<file path="src/rtl/pf_vf_rtable_lookup.sv">
// Runtime-programmable PF/VF routing table: two-stage lookup of {pf, vf, vf_active}
// against a CSR-writable entry table, returning the mux port ID of the lowest matching entry.
module pf_vf_rtable_lookup #(
    parameter int NUM_PORT    = 2,
    parameter int NUM_ENTRIES = NUM_PORT + 2,
    parameter int PF_WIDTH    = 3,
    parameter int VF_WIDTH    = 12,
    parameter int PID_WIDTH   = (NUM_PORT > 1) ? $clog2(NUM_PORT) : 1,
    parameter int IDX_WIDTH   = (NUM_ENTRIES > 1) ? $clog2(NUM_ENTRIES) : 1,
    parameter int DEFAULT_PID = 0
) (
    input  logic                                  clk,
    input  logic                                  rst,
    input  logic                                  in_valid,
    output logic                                  in_ready,
    input  logic [PF_WIDTH-1:0]                   in_pf,
    input  logic [VF_WIDTH-1:0]                   in_vf,
    input  logic                                  in_vf_active,
    output logic                                  out_valid,
    input  logic                                  out_ready,
    output logic [PID_WIDTH-1:0]                  out_pid,
    output logic                                  out_hit,
    output logic [IDX_WIDTH-1:0]                  out_idx,
    input  logic                                  cfg_wr_en,
    input  logic [IDX_WIDTH-1:0]                  cfg_wr_idx,
    input  logic [PF_WIDTH+VF_WIDTH+PID_WIDTH+3:0] cfg_wr_data,
    input  logic [IDX_WIDTH-1:0]                  cfg_rd_idx,
    output logic [PF_WIDTH+VF_WIDTH+PID_WIDTH+3:0] cfg_rd_data,
    output logic                                  cfg_err,
    output logic [15:0]                           miss_cnt
);

    localparam int EW      = PF_WIDTH + VF_WIDTH + PID_WIDTH + 4;
    localparam int VF_LSB  = PID_WIDTH;
    localparam int PF_LSB  = PID_WIDTH + VF_WIDTH;
    localparam int VA_BIT  = EW - 4;
    localparam int VFW_BIT = EW - 3;
    localparam int PFW_BIT = EW - 2;
    localparam int EN_BIT  = EW - 1;
    localparam logic [PID_WIDTH-1:0] DEF_PID = PID_WIDTH'(DEFAULT_PID);

    logic [EW-1:0]          table_q   [NUM_ENTRIES];
    logic [PID_WIDTH-1:0]   entry_pid [NUM_ENTRIES];
    logic [NUM_ENTRIES-1:0] match_vec;
    logic [NUM_ENTRIES-1:0] wr_sel;
    logic [NUM_ENTRIES-1:0] rd_sel;

    // One register per entry so each can carry its own reset value from the default map.
    generate
        for (genvar gi = 0; gi < NUM_ENTRIES; gi++) begin : g_entry
            localparam logic [EW-1:0] RESET_ENTRY = (gi < NUM_PORT) ?
                {4'b1000, PF_WIDTH'(gi), VF_WIDTH'(0), PID_WIDTH'(gi)} :
                {3'b111, 1'(gi == NUM_ENTRIES - 1), {(PF_WIDTH + VF_WIDTH + PID_WIDTH){1'b0}}};

            logic [EW-1:0] entry_reg;

            assign wr_sel[gi] = (cfg_wr_idx == IDX_WIDTH'(gi));
            assign rd_sel[gi] = (cfg_rd_idx == IDX_WIDTH'(gi));

            always_ff @(posedge clk) begin
                if (rst) begin
                    entry_reg <= RESET_ENTRY;
                end else if (cfg_wr_en && wr_sel[gi]) begin
                    entry_reg <= cfg_wr_data;
                end
            end

            assign table_q[gi]   = entry_reg;
            assign entry_pid[gi] = entry_reg[PID_WIDTH-1:0];
            assign match_vec[gi] = entry_reg[EN_BIT]
                && (entry_reg[VA_BIT] == in_vf_active)
                && (entry_reg[PFW_BIT] || (entry_reg[PF_LSB +: PF_WIDTH] == in_pf))
                && (entry_reg[VFW_BIT] || (entry_reg[VF_LSB +: VF_WIDTH] == in_vf));
        end
    endgenerate

    // An index that selects no entry is out of range: reads return 0, writes flag cfg_err.
    logic [EW-1:0] rd_mux;
    always_comb begin
        rd_mux = '0;
        for (int i = 0; i < NUM_ENTRIES; i++) begin
            if (rd_sel[i]) begin
                rd_mux = rd_mux | table_q[i];
            end
        end
    end

    logic                   s1_valid_reg;
    logic [NUM_ENTRIES-1:0] s1_match_reg;
    logic [PID_WIDTH-1:0]   s1_pid_reg [NUM_ENTRIES];
    logic                   s2_adv;

    assign s2_adv   = !out_valid || out_ready;
    assign in_ready = !s1_valid_reg || s2_adv;

    logic                 pe_hit;
    logic [IDX_WIDTH-1:0] pe_idx;
    logic [PID_WIDTH-1:0] pe_pid;
    always_comb begin
        pe_hit = 1'b0;
        pe_idx = '0;
        pe_pid = DEF_PID;
        for (int i = NUM_ENTRIES - 1; i >= 0; i--) begin
            if (s1_match_reg[i]) begin
                pe_hit = 1'b1;
                pe_idx = IDX_WIDTH'(i);
                pe_pid = s1_pid_reg[i];
            end
        end
    end

    // S1 snapshots the PIDs with the match vector so later table writes cannot alter in-flight results.
    always_ff @(posedge clk) begin
        if (rst) begin
            s1_valid_reg <= 1'b0;
            s1_match_reg <= '0;
            s1_pid_reg   <= '{default: '0};
            out_valid    <= 1'b0;
            out_hit      <= 1'b0;
            out_pid      <= '0;
            out_idx      <= '0;
            cfg_rd_data  <= '0;
            cfg_err      <= 1'b0;
            miss_cnt     <= '0;
        end else begin
            if (in_ready) begin
                s1_valid_reg <= in_valid;
                if (in_valid) begin
                    s1_match_reg <= match_vec;
                    s1_pid_reg   <= entry_pid;
                end
            end
            if (s2_adv) begin
                out_valid <= s1_valid_reg;
                if (s1_valid_reg) begin
                    out_hit <= pe_hit;
                    out_idx <= pe_idx;
                    out_pid <= pe_pid;
                end
            end
            cfg_rd_data <= rd_mux;
            cfg_err     <= cfg_wr_en && !(|wr_sel);
            if (out_valid && out_ready && !out_hit && (miss_cnt != 16'hFFFF)) begin
                miss_cnt <= miss_cnt + 16'd1;
            end
        end
    end

endmodule

</file>
<file path="config.mk">
export PLATFORM = asap7
export DESIGN_NAME = pf_vf_rtable_lookup
export DESIGN_NICKNAME = d
export VERILOG_FILES = /design/src/rtl/pf_vf_rtable_lookup.sv
export SDC_FILE = /design/constraint.sdc
export NUM_CORES = 1
export LEC_CHECK = 0
export BUFFER_PORTS_ARGS = -buffer_cell BUFx2_ASAP7_75t_R
export CAP_MARGIN = 25
export CORE_UTILIZATION = 55
export CORNER = TC
export CTS_CLUSTER_SIZE = 25
export DETAILED_ROUTE_END_ITERATION = 12
export GPL_TIMING_DRIVEN = 0
export PLACE_DENSITY = 0.77
export SLEW_MARGIN = 10
export SYNTH_ARGS = -nofsm -noshare
export SYNTH_HDL_FRONTEND = slang
export SYNTH_SLANG_ARGS = --single-unit
</file>
<file path="constraint.sdc">
# times in ps, capacitances in fF
create_clock -name clk -period 345 [get_ports clk]
set_input_delay 34.5 -clock clk [delete_from_list [all_inputs] [get_ports clk]]
set_output_delay 34.5 -clock clk [all_outputs]
set_load 3 [all_outputs]
</file>
* After elaboration in Yosys (flattened, before gate mapping)
Cells that the tools add are included.
** Word-level totals
- Register bits :: 131
- Input bits :: 45
- Output and inout bits :: 43
** Operators by class
- Equality and inequality tests :: 19
- Reductions and logical operators :: 39
- Bitwise gates (word level) :: 3
- Add/subtract/negate cells :: 1
- Mux-type cells :: 16
** Operators with widths (count)
- $mux W20 :: 4
- $or A20 B20 Y20 :: 3
- $eq A12 B12 Y1 :: 4
- $logic_and A1 B1 Y1 :: 20
- $add A16 B1 Y16 const B :: 1
- $ne A16 B16 Y1 const B :: 1
- $eq A3 B3 Y1 :: 4
- $logic_or A1 B1 Y1 :: 10
- $eq A2 B2 Y1 const B :: 4
- $mux W1 :: 8
- $mux W2 :: 4
- $eq A1 B1 Y1 :: 4
- $eq A2 B1 Y1 const B :: 2
- $logic_not A1 Y1 :: 4
- $logic_not A2 Y1 :: 2
- $reduce_and A2 Y1 :: 2
- $reduce_or A4 Y1 :: 1

* Logic depth before layout (Yosys ltp)
Gate-level depths: netlist (run 1).
- Depth after elaboration :: 8
- Gate-level depth with buffers :: 6
- Mapped depth without buffers :: 4

* Least setup slack after synthesis (run 1)
Ideal clock, no wire load.
- Path type :: reg2reg
- From :: register miss_cnt[11]
- To :: register miss_cnt[5]
- Stages on the path, launching flop included :: 6
- Data arrival time :: 238.2 ps
- Slack :: 86.7 ps
- Required time :: 324.8 ps
- Path through :: DFFHQNx1 > OR5x1 > OR4x1 > BUFx6f > NAND3x2 > AND3x2
** Between the ends
- Cells in the longest elaborated chain, start to end :: 2
** RTL lines
- from (decl) :: RTL line 30 : output logic [15:0] miss_cnt
- from (signal assigned) :: RTL line 144 : miss_cnt <= miss_cnt + 16'd1;
- $ne A16 B16 Y1 :: RTL line 143 : if (out_valid && out_ready && !out_hit && (miss_cnt != 16'hFFFF)) begin
- $logic_and A1 B1 Y1 :: RTL line 143
Every way passes these cells.
A chain may end at the register's enable or synchronous reset.

* Final worst setup path (run 1)
- From :: register out_valid
- To :: output in_ready
** Between the ends
- Cells in the longest elaborated chain, start to end :: 3
** RTL lines
- from (decl) :: RTL line 19 : output logic out_valid,
- from (signal assigned) :: RTL line 134 : out_valid <= s1_valid_reg;
- $logic_not A1 Y1 :: RTL line 93 : assign s2_adv = !out_valid || out_ready;
- $logic_or A1 B1 Y1 :: RTL line 93
- $logic_or A1 B1 Y1 :: RTL line 94 : assign in_ready = !s1_valid_reg || s2_adv;
- to (decl) :: RTL line 15 : output logic in_ready,
Every way passes these cells.

==> out/results.txt, run 1 <==
status - finished clean
FF+latch count, synth - 130
Async S/R FF share, synth - 0
wl on M2 - 857 µm
detailed-route via count - 7463
Hold/Removal Path Class - input port to flip-flop
Fin. Hold Viols - 0
RSZ-0062 raised after global routing - no
1st-pass router iterations - 4
Initial Utilization - 0.562
GRT Total Usage - 0.118
R2R cell count - 5
Die W - 15.5 µm
crit path DAT - 240 ps
commonest register cell after synthesis - DFFHQNx1
Final #Nets - 924
pwr dens - 10900 nW/µm²
Clk pwr share - 0.480
# port buffers - 84
clock skew - 5.37 ps
average size of a mapped cell - 0.133 µm²
routed wl M3 - 1140 µm
Via density - 7.54
Cell variety after synth - 31
Commonest cells post-synth - 130 x DFFHQNx1, 128 x NAND2x1, 117 x OA211x2
clk slew on worst S/H paths - 16 ps
hold depth - 3
largest net degree at the start of global routing - 17
Setup TNS - 0 ps
vias in the first global route - 6917
Core Area - 177 µm²
Post-CTS Resized - 0
Residual DRC - 0
Reg2Reg Capture Point - miss_cnt[5]
Worst Max-Slew Pin Slew - 68.8 ps
Yosys Warn Count - 1
fmax - 3640 MHz
max incr delay on CP - 66 ps
worst skew pair latency - 85 ps
synth top area cells - DFFHQNx1 38%, OA211x2 14%, NAND2x1 11%
Syn Nets - 793
Tcrit/Tclk final - 0.797
CTS tree - done
P_leak - 0.104 µW
top cell type's share of synthesized area - 0.381
Row Count - 49
Comb pwr share - 0.134
first-pass GRT wire length - 3550 µm
gr ovfl total - 0
cell with the most instances after synthesis - DFFHQNx1
area of the die - 239 µm²
min Tclk post-route - 275 ps
critical path data required time - 311 ps
Chip Height - 15.5 µm
Top-Level Pins - 88
max reg flops - 80
final WL - 2340 µm
GRT Max-Usage Layer - M2
kind of critical path - flip-flop to output pin
synthesized cell area - 99.6 µm²
max_slew headroom - 0.785
HPWL Detailed - 1690 µm
M4 WL - 246 µm
r2r setup slk - 73 ps
Max FO, Critical Path - 6
Net Sw Frac - 0.238
Core Util, Final - 0.664
# setup viols final - 0
sequential share of the synthesized area - 0.381
cts bufs inserted - 17
Syn Inst Count - 748
M2 usage - 0.264
area of the multi-input gates - 53.7 µm²
Int Power - 979 µW
Max Slew Vio Count - 0
Seq. cell area - 37.9 µm²
most used cell, CP - BUFx2
Sequential Power Share - 0.386
layout cell share with drive strength beyond 1 - 0.492
Post-DRT Antenna Nets - 0
max_cap viols - 0
wire per inst - 2.36 µm
GPL Wtd Cong - 0.595
Startpoint Class - flip-flop
Psw - 305 µW
CP max stage cell - DFFHQNx1
critical path cell sequence - OR3x1 > BUFx2 > BUFx2
clk sink count - 130
Syn-to-layout area delta - 18.2%
Critical R2R Launch - miss_cnt[12]
clk buf depth - 2
GR Util M3 - 0.239
clock root cell - BUFx4
hold path start - cfg_wr_data[6]
end of the worst hold path - g_entry[1].entry_reg[6]
1st-iter DRT viols - 171
worst vdd ir - 0.00354 V
M4 GRT Util - 0.0334
CTS H-tree lvls - 4
antenna cell count - 0
fill count - 865
Yosys top cell by area - DFFHQNx1
crit end category - output pin
==> stage by stage <==
| step | hold slack [ps] | total power [µW] | worst slack, ps | instance area (µm²) | std cells |
|---|---|---|---|---|---|
| floorplan | 39.6 | 632 | 86.7 | 99.6 | 748 |
| global placement | 58.9 | 672 | 77.0 | 109 | 930 |
| detailed placement | 60.4 | 674 | 73.4 | 109 | 930 |
| CTS | 0.313 | 1280 | 68.2 | 117 | 986 |
| global route | 0.197 | 1310 | 62.6 | 118 | 990 |
| finish | 3.36 | 1280 | 70.1 | 118 | 990 |
==> per-layer routing <==
layer / part of all wire / vias up
M7: 0 / -
M1: - / 2802
M3: 0.49 / 516
M6: 0 / 0
M5: 0.037 / 0
M4: 0.11 / 95
M2: 0.37 / 4050
==> cell type report <==
type / count / share of cell area
Sequential cell: 130 / 0.322
Clock inverter: 7 / 0.00607
Tie cell: 1 / 0.000372
Inverter: 95 / 0.0353
Buffer: 50 / 0.0316
Multi-Input combinational cell: 472 / 0.457
Tap cell: 98 / 0.0243
Clock buffer: 25 / 0.0544
Timing Repair Buffer: 112 / 0.0694
==> how the worst max path moves through the flow <==
stage,startpoint,endpoint,cells past startpoint
global route,out_valid,in_ready,3
CTS,out_valid,in_ready,3
detailed placement,miss_cnt[12],miss_cnt[5],5
floorplan,miss_cnt[11],miss_cnt[5],5
finish,out_valid,in_ready,3
global placement,miss_cnt[11],miss_cnt[5],5
==> layout by cell type, fill, tap and decap left out, drive strengths merged <==
cell,Yosys,routed
AOI211,3,3
BUF,50,187
AO21,14,14
NAND2,128,128
NAND3,1,1
AND2,3,3
AOI221,1,1
XNOR2,56,56
OA211,117,117
AND5,5,5
OR4,18,18
AOI21,5,5
OAI21,9,9
AND3,8,8
NOR2,6,6
OR5,4,4
OR2,15,15
TIELO,1,1
XOR2,8,8
OA31,10,10
OA21,30,30
AO31,3,3
AO221,1,1
AND4,4,4
NOR3,5,5
OR3,18,18
DFFHQN,130,130
INV,95,102
==> critical path: cells and delay by family (launching register included) <==
kind / cells / cell delay [ps]
buffers and inverters: 2 / 55
and+or+nand+nor: 1 / 35
DFF: 1 / 66
==> power by group through the flow <==
stage	Clock, µW	Sequential [µW]	Combinational (µW)
2_1_floorplan	0	506	126
3_3_place_gp	0	509	163
3_5_place_dp	0	509	165
4_1_cts	617	496	170
5_1_grt	631	496	178
6_report	617	496	172
==> logic make-up (layout without fill, tap and decap cells) <==
| group | count (synthesis) | after routing | synth area share |
|---|---|---|---|
| AND/OR/NAND/NOR | 215 | 215 | 0.202 |
| flip-flops | 130 | 130 | 0.381 |
| buffers and inverters | 145 | 289 | 0.0791 |
| AO/OA/AOI/OAI | 193 | 193 | 0.234 |
| XOR/XNOR | 64 | 64 | 0.103 |
| other | 1 | 1 | 0.000439 |
==> timing repair <==
action	in CTS	in global routing
hold buffers	24	4
setup buffers	0	0
hold endpoints to repair	88	15
No activity file was read; power rests on OpenSTA's default activity.
==> run 2, diff against run 1 <==
--- a/config.mk
+++ b/config.mk
@@ -5,6 +5,7 @@
 export SDC_FILE = /design/constraint.sdc
 export NUM_CORES = 1
 export LEC_CHECK = 0
+export ABC_AREA = 1
 export BUFFER_PORTS_ARGS = -buffer_cell BUFx2_ASAP7_75t_R
 export CAP_MARGIN = 25
 export CORE_UTILIZATION = 55
==> constraint.sdc (replaced) <==
# times in ps, capacitances in fF
create_clock -name clk -period 270 [get_ports clk]
set_input_delay 27 -clock clk [delete_from_list [all_inputs] [get_ports clk]]
set_output_delay 27 -clock clk [all_outputs]
set_load 3 [all_outputs]
==> run 2 against run 1 <==
Net effect: final cell count grew 6.4%; flip-flop and latch count is the same; sequential share of layout area shrank 0.45 points; largest power group is now sequential cells.
==> out/results.txt, run 2 <==
GRT Total Usage - 0.117 (was 0.118)
Max FO, Critical Path - 5 (was 6)
Layout Cells excl Fill - 1053 (was 990)
max layer used - M5 (unchanged)
HPWL Detailed - 1600 µm (was 1690 µm)
Sequential Power Share - 0.422 (was 0.386)
RSZ-0062 raised after global routing - yes (was no)
most frequent cells in the layout - 183 x BUFx2, 128 x DFFHQNx1, 123 x INVx1, 108 x OA21x2, 68 x AO21x1 (was 161 x BUFx2, 130 x DFFHQNx1, 128 x NAND2x1, 117 x OA211x2, 95 x INVx1)
Int Power - 1110 µW (was 979 µW)
hold depth - 4 (was 3)
Startpoint Class - flip-flop (unchanged)
GPL Wtd Cong - 0.583 (was 0.595)
clock skew - 6.28 ps (was 5.37 ps)
R2R cell count - 8 (was 5)
layout cell share with drive strength beyond 1 - 0.447 (was 0.492)
Cell variety after synth - 32 (was 31)
commonest non-fill, non-tap cell in the layout - BUFx2 (unchanged)
Syn Inst Count - 768 (was 748)
routed wl M3 - 1160 µm (was 1140 µm)
WHS - 2.70 ps (was 3.36 ps)
vias in the first global route - 6989 (was 6917)
synth top area cells - DFFHQNx1 38%, OA21x2 11%, XNOR2x2 9.0% (was DFFHQNx1 38%, OA211x2 14%, NAND2x1 11%)
Async S/R FF share, synth - 0 (unchanged)
clk sink count - 130 (unchanged)
Die W - 15.4 µm (was 15.5 µm)
Top-Level Pins - 88 (unchanged)
M4 WL - 201 µm (was 246 µm)
Syn-to-layout area delta - 20.1% (was 18.2%)
Max Slew Vio Count - 0 (unchanged)
clock root cell - BUFx4 (unchanged)
clk buf depth - 2 (unchanged)
Via density - 6.99 (was 7.54)
antenna cell count - 0 (unchanged)
Chip Height - 15.4 µm (was 15.5 µm)
clk slew on worst S/H paths - 16 ps (about the same)
Worst Max-Slew Pin Slew - 116 ps (was 68.8 ps)
CP bufs+invs - 1 (was 2)
worst skew pair latency - 85 ps (about the same)
Crit path max-delay family - simple AND/OR/NAND/NOR gates (was flip-flops)
area of the multi-input gates - 53.1 µm² (was 53.7 µm²)
fmax - 3790 MHz
# port buffers - 86 (was 84)
Initial Utilization - 0.561 (was 0.562)
1st-pass router iterations - 4 (unchanged)
final setup margin - 6.16 ps (was 70.1 ps)
commonest register cell after synthesis - DFFHQNx1 (unchanged)
Fin. Hold Viols - 0 (unchanged)
Tcrit/Tclk final - 0.977
1st-iter DRT viols - 129 (was 171)
max incr delay on CP - 67 ps (was 66 ps)
Yosys top cell by area - DFFHQNx1 (unchanged)
first-pass GRT wire length - 3520 µm (was 3550 µm)
Comb pwr share - 0.158 (was 0.134)
detailed-route via count - 7357 (was 7463)
# setup viols final - 0 (unchanged)
area of the die - 239 µm² (about the same)
crit end category - flip-flop (was output pin)
CTS H-tree lvls - 4 (unchanged)
max_cap viols - 0 (unchanged)
min Tclk post-route - 264 ps
cts bufs inserted - 17 (unchanged)
Crit. path cell count - 8 (was 3)
Final #Nets - 988 (was 924)
CP max stage cell - DFFHQNx1 (unchanged)
Residual DRC - 0 (unchanged)
sequential share of the synthesized area - 0.381 (about the same)
crit path DAT - 342 ps (was 240 ps)
max reg flops - 80 (unchanged)
critical path cell sequence - NOR2x2 > NAND2x2 > NOR2x2 > NAND2x2 > OAI21x1 > BUFx6f > XOR2x2 > NOR2x1 (was OR3x1 > BUFx2 > BUFx2)
Core Area - 177 µm² (unchanged)
Net Sw Frac - 0.252 (was 0.238)
cell with the most instances after synthesis - DFFHQNx1 (unchanged)
fill count - 880 (was 865)
Commonest cells post-synth - 130 x DFFHQNx1, 123 x INVx1, 108 x OA21x2 (was 130 x DFFHQNx1, 128 x NAND2x1, 117 x OA211x2)
status - finished clean (unchanged)
Hold/Removal Path Class - input port to flip-flop (unchanged)
Place WS - -19.0 ps (was 73.4 ps)
average size of a mapped cell - 0.129 µm² (was 0.133 µm²)
Syn Nets - 813 (was 793)
pwr dens - 12500 nW/µm² (was 10900 nW/µm²)
Inst Count DP - 952 (was 930)
Seq. cell area - 37.9 µm² (about the same)
critical path data required time - 348 ps (was 311 ps)
CTS tree - done (unchanged)
synthesized cell area - 99.5 µm² (was 99.6 µm²)
wire per inst - 2.14 µm (was 2.36 µm)
Yosys Warn Count - 1 (unchanged)
Post-DRT Antenna Nets - 0 (unchanged)
Setup TNS - 0 ps (unchanged)
top cell type's share of synthesized area - 0.381 (about the same)
wl on M2 - 826 µm (was 857 µm)
Psw - 375 µW (was 305 µW)
kind of critical path - flip-flop to flip-flop (was flip-flop to output pin)
final WL - 2260 µm (was 2340 µm)
FF+latch count, synth - 130 (unchanged)
max_slew headroom - 0.638 (was 0.785)
Clk pwr share - 0.420 (was 0.480)
Row Count - 49 (unchanged)
worst vdd ir - 0.00525 V (was 0.00354 V)
P_leak - 0.106 µW (was 0.104 µW)
gr ovfl total - 0 (unchanged)
largest net degree at the start of global routing - 17 (unchanged)
[run 2: changes by cell type in the layout (fill, tap and decap cells not counted), moves of 11 or more]
cell     change
AO21x1      +54
AO22x1      +20
AOI21x1     +42
BUFx2       +22
BUFx3       +11
INVx1       +28
NAND2x1     -96
NOR2x1      +42
OA211x2    -110
OA21x2      +78
OAI22x1     +20
OR2x2       -15
OR3x1       -16
OR4x1       -17
[run 2: path summary, 6_finish.rpt]
check | startpoint | to | slack [ps]
worst max-delay path | miss_cnt[1] | miss_cnt[0] | 6
worst max register to register | miss_cnt[1] | miss_cnt[0] | 6
worst min register to register | miss_cnt[15] | miss_cnt[15] | 60
worst min-delay path | cfg_wr_data[9] | g_entry[2].entry_reg[9] | 3
[run 2: what timing repair did]
| item | in CTS | in global routing |
|---|---|---|
| gates resized for setup | 1 | 3 |
| endpoints found under the hold margin | 86 | 13 |
| setup endpoints to repair | 10 | 10 |
| hold buffers | 50 | 10 |
| pin swaps | 1 | 6 |
| setup buffers | 2 | 8 |
[run 2: per-stage QoR]
step / power (µW) / util / area, µm²
2_1_floorplan: 814 / - / 99.5
3_3_place_gp: 861 / 0.613 / 109
3_5_place_dp: 864 / 0.613 / 109
4_1_cts: 1490 / 0.665 / 118
5_1_grt: 1520 / 0.674 / 119
6_report: 1490 / 0.674 / 119
[run 2: cell type report]
type                       count  share of cell area
sequential                   130               0.318
inverter                     128              0.0478
tie                            1            0.000366
tap                           98              0.0239
buffer                        38              0.0234
clock buffer                  26              0.0422
timing repair buffer         156              0.0969
multi-input combinational    471               0.444
clock inverter                 5             0.00330
[run 2: routing by layer]
layer	GRT usage	up-vias
M7	0	-
M6	0	0
M5	0.0351	0
M4	0.0258	60
M3	0.248	448
M2	0.255	3988
M1	-	2861
[run 2: cell families (layout without fill, tap and decap cells)]
kind of cell              count (synthesis)  count (layout)  share of synthesized area
other                                     1               1                   0.000440
xor gates and xnor gates                 61              61                     0.0984
and+or+nand+nor                         126             126                      0.127
AOI/OAI and AO/OA                       284             284                      0.308
DFF                                     130             130                      0.381
buffers and inverters                   166             353                     0.0856
[run 2: power groups by stage]
stage | clock network [µW] | registers [µW] | logic (µW)
final | 626 | 628 | 236
after global routing | 644 | 629 | 245
after CTS | 625 | 629 | 232
after detailed placement | 0 | 645 | 218
after global placement | 0 | 645 | 216
after floorplan | 0 | 643 | 171
[run 2: tightest hold or removal path, cell delays in order]
cell and delay, ps:
BUFx2 15, BUFx2 17, BUFx2 19, OA21x2 23
==> run 3, diff against run 2 <==
--- a/config.mk
+++ b/config.mk
@@ -10,6 +10,7 @@
 export CAP_MARGIN = 25
 export CORE_UTILIZATION = 55
 export CORNER = TC
+export CTS_BUF_LIST = BUFx16f_ASAP7_75t_R
 export CTS_CLUSTER_SIZE = 25
 export DETAILED_ROUTE_END_ITERATION = 12
 export GPL_TIMING_DRIVEN = 0
==> run 3 against run 2 <==
Net effect: the flow now finishes with violations (negative hold slack); utilization shrank 1.2 points; sequential power barely moved; first-iteration DRC count up 30%; final cell count decreased by 4.2%; setup slack better by 1.3 ps; critical path type unchanged; critical endpoint unchanged.
==> out/results.txt, run 3 (synthesis results as in run 2) <==
M4 WL - 184 µm (was 201 µm)
area of the die - 239 µm² (unchanged)
DP Area - 109 µm² (unchanged)
wl on M2 - 819 µm (was 826 µm)
max_slew headroom - 0.627 (was 0.638)
clk buf depth - 2 (unchanged)
clk sink count - 130 (unchanged)
CTS H-tree lvls - 4 (unchanged)
max incr delay on CP - 65 ps (was 67 ps)
routed wl M3 - 1140 µm (was 1160 µm)
most frequent cells in the layout - 142 x BUFx2, 128 x DFFHQNx1, 124 x INVx1, 108 x OA21x2, 68 x AO21x1 (was 183 x BUFx2, 128 x DFFHQNx1, 123 x INVx1, 108 x OA21x2, 68 x AO21x1)
first-pass GRT wire length - 3490 µm (was 3520 µm)
max_cap viols - 0 (unchanged)
Top-Level Pins - 88 (unchanged)
detailed-route via count - 7164 (was 7357)
Startpoint Class - flip-flop (unchanged)
Core Area - 177 µm² (unchanged)
worst vdd ir - 0.00565 V (was 0.00525 V)
kind of critical path - flip-flop to flip-flop (unchanged)
RSZ-0062 raised after global routing - yes (unchanged)
CTS tree - done (unchanged)
Die W - 15.4 µm (unchanged)
Setup TNS - 0 ps (unchanged)
clock root cell - BUFx16f (was BUFx4)
fill count - 883 (was 880)
HPWL Detailed - 1600 µm (unchanged)
Initial Utilization - 0.561 (unchanged)
Hold/Removal Path Class - input port to flip-flop (unchanged)
clk slew on worst S/H paths - 13 ps (was 16 ps)
gr ovfl total - 0 (unchanged)
Core Util, Final - 0.663 (was 0.674)
pwr dens - 13600 nW/µm² (was 12500 nW/µm²)
min Tclk post-route - 262 ps (was 264 ps)
commonest non-fill, non-tap cell in the layout - BUFx2 (unchanged)
vias in the first global route - 6837 (was 6989)
Row Count - 49 (unchanged)
# setup viols final - 0 (unchanged)
area of the multi-input gates - 53.0 µm² (was 53.1 µm²)
WHS - -1.64 ps (was 2.70 ps)
Via density - 7.10 (was 6.99)
Chip Height - 15.4 µm (unchanged)
antenna cell count - 0 (unchanged)
clock skew - 20.6 ps (was 6.28 ps)
violated checks - negative hold slack
fmax - 3810 MHz (was 3790 MHz)
Residual DRC - 0 (unchanged)
Max FO, Critical Path - 5 (unchanged)
status - finished with violations (was finished clean)
Seq. cell area - 37.9 µm² (unchanged)
Final #Nets - 944 (was 988)
P_leak - 0.105 µW (was 0.106 µW)
cts bufs inserted - 17 (unchanged)
CP max stage cell - DFFHQNx1 (unchanged)
Finished Cell Area - 117 µm² (was 119 µm²)
critical path cell sequence - NOR2x1 > AND2x2 > NAND2x1 > OAI21x1 > BUFx6f > BUFx6f > XOR2x2 > NOR2x1 (was NOR2x2 > NAND2x2 > NOR2x2 > NAND2x2 > OAI21x1 > BUFx6f > XOR2x2 > NOR2x1)
Post-DRT Antenna Nets - 0 (unchanged)
GPL Wtd Cong - 0.583 (unchanged)
1st-iter DRT viols - 168 (was 129)
worst skew pair latency - 72 ps (was 85 ps)
Fin. Hold Viols - 8 (was 0)
critical path data required time - 314 ps (was 348 ps)
Syn-to-layout area delta - 18.0% (was 20.1%)
Tcrit/Tclk final - 0.972 (was 0.977)
Max Slew Vio Count - 0 (unchanged)
layout cell share with drive strength beyond 1 - 0.418 (was 0.447)
final WL - 2220 µm (was 2260 µm)
Worst Max-Slew Pin Slew - 119 ps (was 116 ps)
crit end category - flip-flop (unchanged)
GRT Total Usage - 0.116 (was 0.117)
1st-pass router iterations - 4 (unchanged)
crit path DAT - 307 ps (was 342 ps)
largest net degree at the start of global routing - 17 (unchanged)
wire per inst - 2.20 µm (was 2.14 µm)
# port buffers - 86 (unchanged)
max reg flops - 80 (unchanged)
==> run 3: cell count changes in the layout (fill, tap and decap cells not counted), moves of 3 or more <==
cell | before | now
INVx2 | 3 | 10
BUFx2 | 183 | 142
BUFx4f | 3 | 0
BUFx16f | 0 | 18
BUFx3 | 11 | 6
BUFx10 | 20 | 0
==> run 3: path summary, 6_finish.rpt <==
| path | startpoint | to | slack [ps] | cells past startpoint |
|---|---|---|---|---|
| worst max register to register | miss_cnt[9] | miss_cnt[0] | 8 | 8 |
| worst max-delay path | miss_cnt[9] | miss_cnt[0] | 8 | 8 |
| worst min-delay path | cfg_wr_data[9] | g_entry[2].entry_reg[9] | -2 | 3 |
| worst min register to register | miss_cnt[2] | miss_cnt[2] | 60 | 1 |
==> run 3: metal layers <==
layer,share of wire,GRT usage
M3,0.52,0.246
M2,0.37,0.251
M7,0,0
M6,0,0
M4,0.083,0.0266
M5,0.031,0.0363
==> run 3: final cells by class <==
type,instances,area share
multi-input combinational,471,0.452
sequential,130,0.323
buffer,38,0.0238
clock inverter,13,0.00720
inverter,128,0.0487
tie,1,0.000373
tap,98,0.0243
clock buffer,18,0.0492
timing repair buffer,112,0.0713
==> run 3: what timing repair did <==
action | 4_1_cts | 5_1_grt
resized for setup | 1 | 2
hold buffers | 20 | 0
setup endpoints to repair | 10 | 9
endpoints found under the hold margin | 39 | 0
setup buffers | 2 | 4
pin swaps | 1 | 5
==> run 3: power by group <==
part           internal [µW]  switching, µW  total [µW]
sequential               610           21.3         631
clock                    469            269         737
combinational            112            114         226
==> run 3: worst max-delay path: cells and delay by family (launching register included) <==
kind                      cells  cell delay, ps
xor gates and xnor gates      1              32
DFF                           1              65
buffers and inverters         2              42
and+or+nand+nor               4              89
AOI/OAI and AO/OA             1              15
==> run 3: through the flow <==
| step | power (µW) | instances | setup slack [ps] |
|---|---|---|---|
| 6_report | 1590 | 1009 | 7.50 |
| 5_1_grt | 1630 | 1009 | -1.24 |
| 4_1_cts | 1590 | 1005 | -1.85 |
| 3_5_place_dp | 864 | 952 | -19.0 |
| 3_3_place_gp | 861 | 952 | -13.5 |
| 2_1_floorplan | 814 | 768 | 4.66 |
